[config.mk]
export PLATFORM = asap7
export DESIGN_NAME = seg_scan_ctrl
export DESIGN_NICKNAME = d
export VERILOG_FILES = /design/src/rtl/seg_pkg.sv /design/src/rtl/hex_seg_lut.sv /design/src/rtl/seg_scan_ctrl.sv
export SDC_FILE = /design/constraint.sdc
export NUM_CORES = 1
export LEC_CHECK = 0
export ABC_AREA = 1
export ABC_CLOCK_PERIOD_IN_PS = 320
export BUFFER_PORTS_ARGS = -buffer_cell BUFx2_ASAP7_75t_R
export CAP_MARGIN = 20
export CORE_MARGIN = 2.5
export CORE_UTILIZATION = 45
export CORNER = BC
export CTS_CLUSTER_SIZE = 10
export DETAILED_ROUTE_END_ITERATION = 10
export HOLD_SLACK_MARGIN = 10.0
export SYNTH_ARGS = -nofsm -noshare
export SYNTH_HDL_FRONTEND = slang
export SYNTH_SLANG_ARGS = --single-unit
[constraint.sdc]
# times in ps, capacitances in fF
create_clock -name clk -period 320 [get_ports clk]
set_input_delay 16 -clock clk [delete_from_list [all_inputs] [get_ports clk]]
set_output_delay 16 -clock clk [all_outputs]
set_load 5 [all_outputs]
[src/rtl/seg_pkg.sv]
// seg_pkg: scan FSM states and hex-to-segment table shared by the scan controller.
package seg_pkg;
  typedef enum logic {BLANK, SHOW} state_t;
  localparam logic [6:0] SEG_TABLE [16] = '{
    7'b0111111, 7'b0000011, 7'b1101101, 7'b1001111,
    7'b1010011, 7'b1011110, 7'b1111110, 7'b0000111,
    7'b1111111, 7'b1011111, 7'b1110111, 7'b1111010,
    7'b0111100, 7'b1101011, 7'b1111100, 7'b1110100
  };
  function automatic logic [6:0] hex2seg(input logic [3:0] v);
    return SEG_TABLE[v];
  endfunction
endpackage

[src/rtl/hex_seg_lut.sv]
// hex_seg_lut: combinational nibble to 7-segment lookup.
module hex_seg_lut
  import seg_pkg::*;
(
  input  logic [3:0] nib_i,
  output logic [6:0] seg_o
);
  assign seg_o = hex2seg(nib_i);
endmodule

[src/rtl/seg_scan_ctrl.sv]
// seg_scan_ctrl: multiplexed 7-segment scan with blanking guard and frame-aligned double buffer.
// Define SEG_SCAN_LEADING_ZERO_EN to darken leading zero digits.
module seg_scan_ctrl
  import seg_pkg::*;
#(
  parameter int DIGITS       = 4,
  parameter int PRESCALE     = 50000,
  parameter int BLANK_CYCLES = 2
) (
  input  logic                  clk,
  input  logic                  rst_n,
  input  logic                  wr_valid,
  output logic                  wr_ready,
  input  logic [4*DIGITS-1:0]   wr_data,
  input  logic [DIGITS-1:0]     blank_mask,
  output logic [6:0]            seg,
  output logic [DIGITS-1:0]     dig_en,
  output logic                  frame_done
);
  localparam int SW = DIGITS > 1 ? $clog2(DIGITS) : 1;
  localparam int CW = $clog2(PRESCALE);
  state_t                state_q, state_d;
  logic [SW-1:0]         slot_q, slot_d;
  logic [CW-1:0]         cnt_q, cnt_d;
  logic [4*DIGITS-1:0]   active_q, active_d, shadow_q, shadow_d;
  logic                  pend_q, pend_d;
  logic [6:0]            seg_q, seg_d, lut_seg;
  logic [DIGITS-1:0]     dig_q, dig_d;
  logic                  fd_q;
  logic                  last, slot_end, wrap, xfer, lz, dark;
  logic [3:0]            nib;
  // Outputs are computed from next-state values so they align with the state register.
  always_comb begin
    last     = cnt_q == CW'(PRESCALE - 1);
    cnt_d    = last ? '0 : cnt_q + 1'b1;
    slot_end = state_q == SHOW && last;
    wrap     = slot_end && slot_q == SW'(DIGITS - 1);
    state_d  = (state_q == BLANK && cnt_q == CW'(BLANK_CYCLES - 1)) ? SHOW : slot_end ? BLANK : state_q;
    slot_d   = wrap ? '0 : slot_end ? slot_q + 1'b1 : slot_q;
    xfer     = wr_valid && !pend_q;
    shadow_d = xfer ? wr_data : shadow_q;
    active_d = (wrap && pend_q) ? shadow_q : active_q;
    pend_d   = xfer || (pend_q && !wrap);
    nib      = active_d[4*slot_d +: 4];
    dark     = state_d == BLANK || blank_mask[slot_d] || lz;
    seg_d    = dark ? '0 : lut_seg;
    dig_d    = dark ? '0 : DIGITS'(1) << slot_d;
  end
`ifdef SEG_SCAN_LEADING_ZERO_EN
  logic [DIGITS-1:0] zf;
  for (genvar g = 0; g < DIGITS; g++) begin : g_lz
    assign zf[g] = (active_d >> (4 * g)) == '0;
  end
  assign lz = slot_d != '0 && zf[slot_d];
`else
  assign lz = 1'b0;
`endif
  hex_seg_lut u_lut (.nib_i(nib), .seg_o(lut_seg));
  always_ff @(posedge clk) begin
    if (!rst_n) begin
      state_q  <= BLANK;
      slot_q   <= '0;
      cnt_q    <= '0;
      active_q <= '0;
      shadow_q <= '0;
      pend_q   <= 1'b0;
      seg_q    <= '0;
      dig_q    <= '0;
      fd_q     <= 1'b0;
    end else begin
      state_q  <= state_d;
      slot_q   <= slot_d;
      cnt_q    <= cnt_d;
      active_q <= active_d;
      shadow_q <= shadow_d;
      pend_q   <= pend_d;
      seg_q    <= seg_d;
      dig_q    <= dig_d;
      fd_q     <= wrap;
    end
  end
  assign wr_ready   = !pend_q;
  assign seg        = seg_q;
  assign dig_en     = dig_q;
  assign frame_done = fd_q;
endmodule

==> results.cfg, run 1 <==
[global_routing]
track_usage_pct = 4.82
top_usage_layer = M2
m3_usage_pct = 8.09
grt_overflow = 0
grt_pass1_wl_um = 1570
m4_usage_pct = 2.06
grt_max_degree = 40
use_m2_pct = 11.8
grt_pass1_vias = 3311

[setup_path]
slowest_delay_ps = 54
crit_fanout = 8
crit_arrival_ps = 345
critPathSlowestCell = DFFHQNx1
worstPathCellList = INVx2, NOR2x1, NAND2x1, NOR2x1, NAND2x2, NOR3x2, BUFx3, AOI21x1, OAI21x1, INVx1, OAI21x1, NAND2x2, NOR2x1, OAI21x1, NOR2x2, NOR2x2
start_kind = register
required_ps = 359
critical_path_class = reg2reg
endpoint_kind = register

[routing]
drtPass1Iterations = 4
drcViolationCount = 0
vias = 3523
drt-vias-per-instance = 5.99
drt-initial-drc-count = 116
ant_nets = 0
wl_um = 956
drt-wirelength-per-cell_um = 1.63

[floorplan]
initial_core_util_pct = 46.8
die_area_um2 = 252
fp.coreArea_um2 = 114
die_w_um = 15.9
dieHeight_um = 15.9
num_rows = 39
boundaryPins = 36

[power]
p_int_mw = 0.555
report.power.total_mw = 0.714
comb_power_share_pct = 9.4
switching_power_mw = 0.159
powerDensity_nw_per_um2 = 11300
vdd_drop_max_mv = 7.87
p_clk_share_pct = 45.3
cellLeakagePower_nw = 40.2
pwr-share-seq_pct = 45.3
switching_share_pct = 22.3

[final_layout]
nets = 528
design_area_um2 = 63.0
layout_common_cells = BUFx2 (81), DFFHQNx1 (64), INVx1 (55), NAND2x1 (46), NOR2x1 (36)
drive_above_1_share_pct = 37.3
final_common_cell = BUFx2
finalCoreUtilization_pct = 55.4
post_layout_nonfiller_instances = 588
nFillCells = 587
diodes = 0
area_growth_pct = 18.3

[cts]
numCtsBuffers = 9
clkLatencyLatePin_ps = 47
cts.sink_count = 64
htreeDepth = 3
cts_max_path_buffers = 2
cts_hold_buffers = 41
cts_resized = 0
clk_pin_slew_ps = 16
clockRootBuffer = BUFx4
postCtsSetupBuffers = 0
tritoncts = built

[place]
dp_hpwl_um = 713
dpl_cell_area_um2 = 57.1
post-place-ws_ps = 13.2
io_buffers = 35
placed_cells = 526
gp_congestion = 0.541

[timing]
fin_crit_sh_pct = 95.6
fin_setup_tns_ps = 0
timing.fmax_ghz = 3.27
slew_viol_final = 0
hold_viol = 0
rsz0062_at_grt = false
worstMarginPinSlew_ps = 111
fin_crit_ps = 306
setup_viol = 0
relSlewSlack_pct = 65.4
setup_slack_ps = 14.1
finClkSkew_ps = 2.58
holdWs_ps = 12.4

[synth]
synth_area_um2 = 53.3
synth_async_sr_flop_share_pct = 0
yosysUniqueCellTypes = 28
synth_warnings = 1
ys_seq_area_share_pct = 35.0
synthesis.instances = 421
synth_ff_type = DFFHQNx1
syn-num-nets = 444
ys_ff_latch = 64
syn-mean-instance-area_um2 = 0.127

[run_status]
status = complete, no violations

[job]
maxCapViolCount = 0

[hold_path]
min_path_type = in2reg
## layer usage
| layer | vias up | routed length, um |
|---|---|---|
| M5 | 0 | 23 |
| M6 | 0 | 0 |
| M4 | 20 | 78 |
| M7 | - | 0 |
| M2 | 1858 | 451 |
| M3 | 119 | 403 |
| M1 | 1526 | - |
## registers in the layout (all words and copies together), names as in the netlist
register and cells:
active_q 16, cnt_q 16, shadow_q 16, seg 7, dig_en 4, slot_q 2
frame_done 1, pend_q 1, state_q 1
## worst max-delay path, delay by kind of cell (launching register included)
family	cells	cell delay, ps
buffers and inverters	3	52
and+or+nand+nor	9	129
AOI/OAI and AO/OA	4	57
DFF	1	54
## power groups by stage
stage                     logic [mW]  registers, mW  clock network, mW
final                         0.0672          0.323              0.324
after global routing          0.0710          0.323              0.338
after CTS                     0.0661          0.323              0.329
after detailed placement      0.0540          0.334                  0
after global placement        0.0537          0.334                  0
after floorplan               0.0435          0.333                  0
## cell families (layout without fill, tap and decap cells)
logic type / Yosys count / after routing / synth area share (%)
AOI/OAI and AO/OA: 110 / 110 / 22.9
xor gates and xnor gates: 2 / 2 / 0.602
buffers and inverters: 83 / 172 / 9.36
DFF: 64 / 64 / 35.0
and+or+nand+nor: 162 / 162 / 32.1
## cell type report
class	count	area (um2)	area share, %
Multi-Input combinational cell	274	29.6	47.0
Sequential cell	64	18.7	29.6
Timing Repair Buffer	90	6.75	10.7
Inverter	66	3.13	4.97
Clock buffer	15	2.49	3.96
Tap cell	78	2.27	3.61
Clock inverter	1	0.0729	0.116
## synthesized netlist by cell type, types with 13 or more instances
master,count,area [um2]
AOI21x1,32,3.73
OAI21x1,32,3.73
DFFHQNx1,64,18.7
OA21x2,16,1.63
OA211x2,16,1.87
NOR2x1,36,3.15
INVx1,55,2.41
NAND2x2,13,1.90
NOR2x2,15,2.19
AND3x1,25,2.19
AO21x1,14,1.22
NAND2x1,46,4.02
## path summary, 6_finish.rpt
kind	from	end	slack (ps)	cells after the start
worst max-delay path	cnt_q[7]	seg[3]	14	16
worst min-delay path	wr_data[2]	shadow_q[2]	12	4
worst max register to register	cnt_q[7]	seg[3]	14	16
worst min register to register	active_q[13]	active_q[13]	46	2
No activity file was read; power rests on OpenSTA's default activity.
==> run 2, diff against run 1 <==
--- a/config.mk
+++ b/config.mk
@@ -5,16 +5,17 @@
 export SDC_FILE = /design/constraint.sdc
 export NUM_CORES = 1
 export LEC_CHECK = 0
-export ABC_AREA = 1
 export ABC_CLOCK_PERIOD_IN_PS = 320
 export BUFFER_PORTS_ARGS = -buffer_cell BUFx2_ASAP7_75t_R
 export CAP_MARGIN = 20
 export CORE_MARGIN = 2.5
 export CORE_UTILIZATION = 45
 export CORNER = BC
+export CTS_BUF_LIST = BUFx2_ASAP7_75t_R
 export CTS_CLUSTER_SIZE = 10
 export DETAILED_ROUTE_END_ITERATION = 10
 export HOLD_SLACK_MARGIN = 10.0
+export PLACE_DENSITY = 0.66
 export SYNTH_ARGS = -nofsm -noshare
 export SYNTH_HDL_FRONTEND = slang
 export SYNTH_SLANG_ARGS = --single-unit
==> results.cfg, run 2 <==
[floorplan]
die_area_um2 = 219
boundaryPins = 36
num_rows = 35
die_w_um = 14.8
fp.coreArea_um2 = 91.9
dieHeight_um = 14.8
initial_core_util_pct = 46.9

[run_status]
status = complete, no violations

[global_routing]
grt_overflow = 0
grt_pass1_wl_um = 1310
track_usage_pct = 4.59
grt_pass1_vias = 2717
grt_max_degree = 37

[cts]
clkLatencyLatePin_ps = 47
cts_max_path_buffers = 2
cts.sink_count = 64
clk_pin_slew_ps = 26
htreeDepth = 3
tritoncts = built
numCtsBuffers = 9
cts_resized = 0
clockRootBuffer = BUFx2
postCtsSetupBuffers = 0

[synth]
synthesis.instances = 317
syn-mean-instance-area_um2 = 0.136
synth_top_area_cell = DFFHQNx1
yosysUniqueCellTypes = 35
synth_warnings = 1
syn-num-nets = 340
post-synth-top-count-cell = DFFHQNx1
yosys.area.top_type_share_pct = 43.3
synth_commonest_cells = DFFHQNx1 (64), NAND2x1 (43), OA211x2 (31)
synth_async_sr_flop_share_pct = 0
ys_ff_latch = 64
synth_area_um2 = 43.1
ys_seq_area_share_pct = 43.3
synth_area_leaders = DFFHQNx1 (43%), NAND2x1 (8.7%), OA211x2 (8.4%), AND3x1 (5.5%), AND2x2 (3.0%)
synth_ff_type = DFFHQNx1

[power]
cellLeakagePower_nw = 34.1
vdd_drop_max_mv = 2.83
p_int_mw = 0.397
comb_power_share_pct = 11.2
p_clk_share_pct = 31.3
switching_share_pct = 28.4
switching_power_mw = 0.157
pwr-share-seq_pct = 57.5
powerDensity_nw_per_um2 = 10700

[timing]
fin_crit_sh_pct = 96.8
relSlewSlack_pct = 73.4
hold_viol = 0
timing.fmax_ghz = 3.23
setup_slack_ps = 10.1
rsz0062_at_grt = false
fin_crit_ps = 310
slew_viol_final = 0
worstMarginPinSlew_ps = 85.0
setup_viol = 0
finClkSkew_ps = 3.79
fin_setup_tns_ps = 0

[place]
dp_hpwl_um = 576
gp_congestion = 0.547
post-place-ws_ps = 10.9
io_buffers = 35
dpl_cell_area_um2 = 47.5

[setup_path]
worstSetupStartpoint = cnt_q[3]
critPathSlowestCell = DFFHQNx1
ff2ff_setup_slack_ps = 10
required_ps = 359
reg2reg_to = cnt_q[15]
reg2reg_from = cnt_q[3]
crit_arrival_ps = 349
worstPathCellList = OR4x1, BUFx3, OR4x2, OR3x1, OR3x1, OR2x2, OR3x1, OR2x2, XOR2x2, AND2x2
crit_top_cell = OR3x1
critical_path_class = reg2reg
crit_fanout = 5
slowest_delay_ps = 46
start_kind = register
crit_path_end = cnt_q[15]
endpoint_kind = register
r2r_cells = 10

[routing]
ant_nets = 0
vias = 3059
drt-vias-per-instance = 6.36
drt-wirelength-per-cell_um = 1.67
drtPass1Iterations = 4
drcViolationCount = 0
wl_um = 802
drt-initial-drc-count = 50

[hold_path]
min_path_type = in2reg

[final_layout]
reg.largest.list = active_q x16, cnt_q x16, shadow_q x16
layout_common_cells = BUFx2 (88), DFFHQNx1 (64), NAND2x1 (43), OA211x2 (31), INVx1 (29)
area_growth_pct = 20.5
drive_above_1_share_pct = 46.0
nFillCells = 483
design_area_um2 = 51.9
diodes = 0
final_common_cell = BUFx2
nets = 429
finalCoreUtilization_pct = 56.5

[job]
maxCapViolCount = 0
-- run 2: cell count changes in the layout (fill, tap and decap cells not counted), moves of 15 or more --
cell and delta:
INVx1 -26, AOI21x1 -29, NOR2x1 -31, NOR2x2 -15, OA211x2 +15, OAI21x1 -25
-- run 2: critical path: cells and delay by family (launching register included) --
| kind | cells | cell delay [ps] |
|---|---|---|
| xor gates and xnor gates | 1 | 24 |
| buffers and inverters | 1 | 20 |
| DFF | 1 | 46 |
| and+or+nand+nor | 8 | 210 |
-- run 2: logic make-up after synthesis --
kind of cell,Yosys count,share of synthesized area (%)
xor+xnor,6,2.23
simple gates,127,27.0
fa+ha+maj,1,0.305
flops,64,43.3
buf+inv,46,6.60
compound gates,73,20.5
-- run 2: routing by layer --
layer,global-route usage (%),wire length (um),vias up
M4,2.25,78,23
M7,0,0,-
M1,-,-,1279
M5,1.36,16,0
M2,11.1,364,1636
M6,0,0,0
M3,7.78,343,121
-- run 2: final cells by class --
cell class	instances	area [um2]	area share [%]
clock inverters	7	0.569	1.09
repair buffers	95	7.16	13.8
clock buffers	9	0.656	1.26
well taps	70	2.04	3.93
flip-flops and latches	64	18.7	35.9
multi-input cells	207	21.6	41.5
inverters	29	1.27	2.44
-- run 2: worst min path at each step --
stage                startpoint      endpoint  slack (ps)  cells after the start
finish               wr_data[1]   shadow_q[1]          11                      4
CTS                  wr_data[1]   shadow_q[1]          10                      4
global route        wr_data[10]  shadow_q[10]          10                      4
global placement     wr_data[6]   shadow_q[6]          38                      2
detailed placement   wr_data[3]   shadow_q[3]          39                      2
floorplan                 rst_n   active_q[9]          25                      2
-- run 2: repair_timing --
item,4_1_cts,5_1_grt
setup endpoints to repair,0,0
endpoints found under the hold margin,19,3
hold buffers,41,3
-- run 2: through the flow --
stage	power, mW	hold WS (ps)	cells
2_1_floorplan	0.368	25.3	317
3_3_place_gp	0.380	38.4	421
3_5_place_dp	0.381	38.5	421
4_1_cts	0.555	10.2	478
5_1_grt	0.570	10.3	481
6_report	0.555	11.2	481
-- run 2: power by group through the flow --
stage,clock network (mW),logic [mW],registers [mW]
global route,0.184,0.0652,0.320
detailed placement,0,0.0493,0.331
CTS,0.175,0.0608,0.319
floorplan,0,0.0356,0.332
finish,0.174,0.0620,0.319
global placement,0,0.0491,0.331
==> run 3, diff against run 2 <==
--- a/config.mk
+++ b/config.mk
@@ -5,17 +5,16 @@
 export SDC_FILE = /design/constraint.sdc
 export NUM_CORES = 1
 export LEC_CHECK = 0
-export ABC_CLOCK_PERIOD_IN_PS = 320
+export ABC_CLOCK_PERIOD_IN_PS = 350
 export BUFFER_PORTS_ARGS = -buffer_cell BUFx2_ASAP7_75t_R
 export CAP_MARGIN = 20
 export CORE_MARGIN = 2.5
-export CORE_UTILIZATION = 45
+export CORE_UTILIZATION = 35
 export CORNER = BC
 export CTS_BUF_LIST = BUFx2_ASAP7_75t_R
 export CTS_CLUSTER_SIZE = 10
 export DETAILED_ROUTE_END_ITERATION = 10
 export HOLD_SLACK_MARGIN = 10.0
-export PLACE_DENSITY = 0.66
 export SYNTH_ARGS = -nofsm -noshare
 export SYNTH_HDL_FRONTEND = slang
 export SYNTH_SLANG_ARGS = --single-unit
==> constraint.sdc (replaced) <==
# times in ps, capacitances in fF
create_clock -name clk -period 350 [get_ports clk]
set_input_delay 17.5 -clock clk [delete_from_list [all_inputs] [get_ports clk]]
set_output_delay 17.5 -clock clk [all_outputs]
set_load 5 [all_outputs]
==> results.cfg, run 3 (same netlist as run 2, synthesis figures left out) <==
[floorplan]
boundaryPins = 36
die_area_um2 = 259
die_w_um = 16.1
fp.coreArea_um2 = 119
initial_core_util_pct = 36.2
num_rows = 40
dieHeight_um = 16.1

[final_layout]
area_growth_pct = 20.2
design_area_um2 = 51.8
nets = 425
drive_above_1_share_pct = 45.5
reg.largest.list = active_q x16, cnt_q x16, shadow_q x16
finalCoreUtilization_pct = 43.5
final_common_cell = BUFx2
diodes = 0
layout_common_cells = BUFx2 (96), DFFHQNx1 (64), NAND2x1 (43), OA211x2 (31), INVx1 (29)

[setup_path]
reg2reg_to = seg[0]
critPathSlowestCell = DFFHQNx1
ff2ff_setup_slack_ps = 25
path_depth = 9
worstSetupStartpoint = cnt_q[1]
cp_num_buf_inv = 0
slowest_delay_ps = 51
crit_arrival_ps = 371
critical_path_class = reg2reg
crit_path_end = seg[0]
start_kind = register
endpoint_kind = register
cp_top_family = simple AND/OR/NAND/NOR gates
r2r_cells = 9
worstPathCellList = OR4x1, OR3x1, OR4x1, NAND2x2, AO221x1, OAI22x1, OR3x1, AO21x1, OA211x2
required_ps = 396
crit_fanout = 10
reg2reg_from = cnt_q[1]

[cts]
clk_pin_slew_ps = 26
cts_max_path_buffers = 2
tritoncts = built
clockRootBuffer = BUFx2
htreeDepth = 3
numCtsBuffers = 9
clkLatencyLatePin_ps = 47
cts.sink_count = 64
cts_resized = 0

[global_routing]
grt_overflow = 0
use_m2_pct = 8.71
track_usage_pct = 3.77
top_usage_layer = M2
grt_max_degree = 37
grt_pass1_vias = 2699
m3_usage_pct = 6.22
m4_usage_pct = 2.33
grt_pass1_wl_um = 1290

[power]
switching_share_pct = 28.3
powerDensity_nw_per_um2 = 9830
switching_power_mw = 0.144
p_int_mw = 0.365
pwr-share-seq_pct = 57.5
vdd_drop_max_mv = 2.63
cellLeakagePower_nw = 32.7
comb_power_share_pct = 11.3
p_clk_share_pct = 31.2

[routing]
wl_um = 813
drt-vias-per-instance = 6.16
drt-initial-drc-count = 55
drcViolationCount = 0
ant_nets = 0
drt-wirelength-per-cell_um = 1.67
vias = 2999
drtPass1Iterations = 3

[timing]
finClkSkew_ps = 4.02
fin_setup_tns_ps = 0
holdWs_ps = 23.5
slew_viol_final = 0
fin_crit_ps = 325
timing.fmax_ghz = 3.08
relSlewSlack_pct = 39.9
hold_viol = 0
worstMarginPinSlew_ps = 192
setup_viol = 0
rsz0062_at_grt = false
fin_crit_sh_pct = 92.8

[job]
maxCapViolCount = 0

[run_status]
status = complete, no violations

[place]
dp_hpwl_um = 581
io_buffers = 35
gp_congestion = 0.530
dpl_cell_area_um2 = 46.7

[hold_path]
worstHoldPathCells = 4
min_path_type = in2reg
[run 3: timing repair]
item | 4_1_cts | 5_1_grt
setup buffers | 0 | 0
hold endpoints to repair | 19 | 10
hold buffers | 42 | 10
[run 3: area by class of cell]
cell class / count / area [um2]
clock buffer: 9 / 0.656
clock inverter: 7 / 0.583
fill: 595 / 67.2
inverter: 29 / 1.27
multi-input combinational: 207 / 21.6
sequential: 64 / 18.7
tap: 80 / 2.33
timing repair buffer: 91 / 6.69
[run 3: how the worst min path moves through the flow]
stage / startpoint / endpoint / slack (ps)
finish: blank_mask[2] / dig_en[2] / 23
global route: wr_data[13] / shadow_q[13] / 20
CTS: wr_data[3] / shadow_q[3] / 10
detailed placement: wr_data[5] / shadow_q[5] / 40
global placement: wr_data[14] / shadow_q[14] / 40
floorplan: rst_n / active_q[9] / 27
[run 3: metrics by stage]
| stage | total power [mW] | cells | setup slack, ps |
|---|---|---|---|
| floorplan | 0.336 | 317 | 36.7 |
| global placement | 0.348 | 419 | 27.1 |
| detailed placement | 0.348 | 419 | 23.5 |
| CTS | 0.510 | 477 | 26.5 |
| global route | 0.526 | 487 | 14.7 |
| finish | 0.509 | 487 | 25.2 |
[run 3: power by group through the flow]
stage	Combinational [mW]	Clock [mW]	Sequential, mW
after floorplan	0.0325	0	0.303
after global placement	0.0440	0	0.304
after detailed placement	0.0440	0	0.304
after CTS	0.0549	0.162	0.293
after global routing	0.0603	0.172	0.294
final	0.0573	0.159	0.293
[run 3: metal layers]
layer | vias up | share of wire (%) | routed length (um)
M3 | 108 | 43 | 349
M6 | 0 | 0 | 0
M5 | 0 | 2.7 | 22
M7 | - | 0 | 0
M2 | 1596 | 45 | 364
M4 | 24 | 9.3 | 76
M1 | 1271 | - | -
[run 3: worst register-to-register path, stage by stage, from the launching register on]
cell and delay [ps]:
DFFHQNx1 51, OR4x1 47, OR3x1 30, OR4x1 51
NAND2x2 29, AO221x1 26, OAI22x1 20, OR3x1 30
AO21x1 17, OA211x2 25
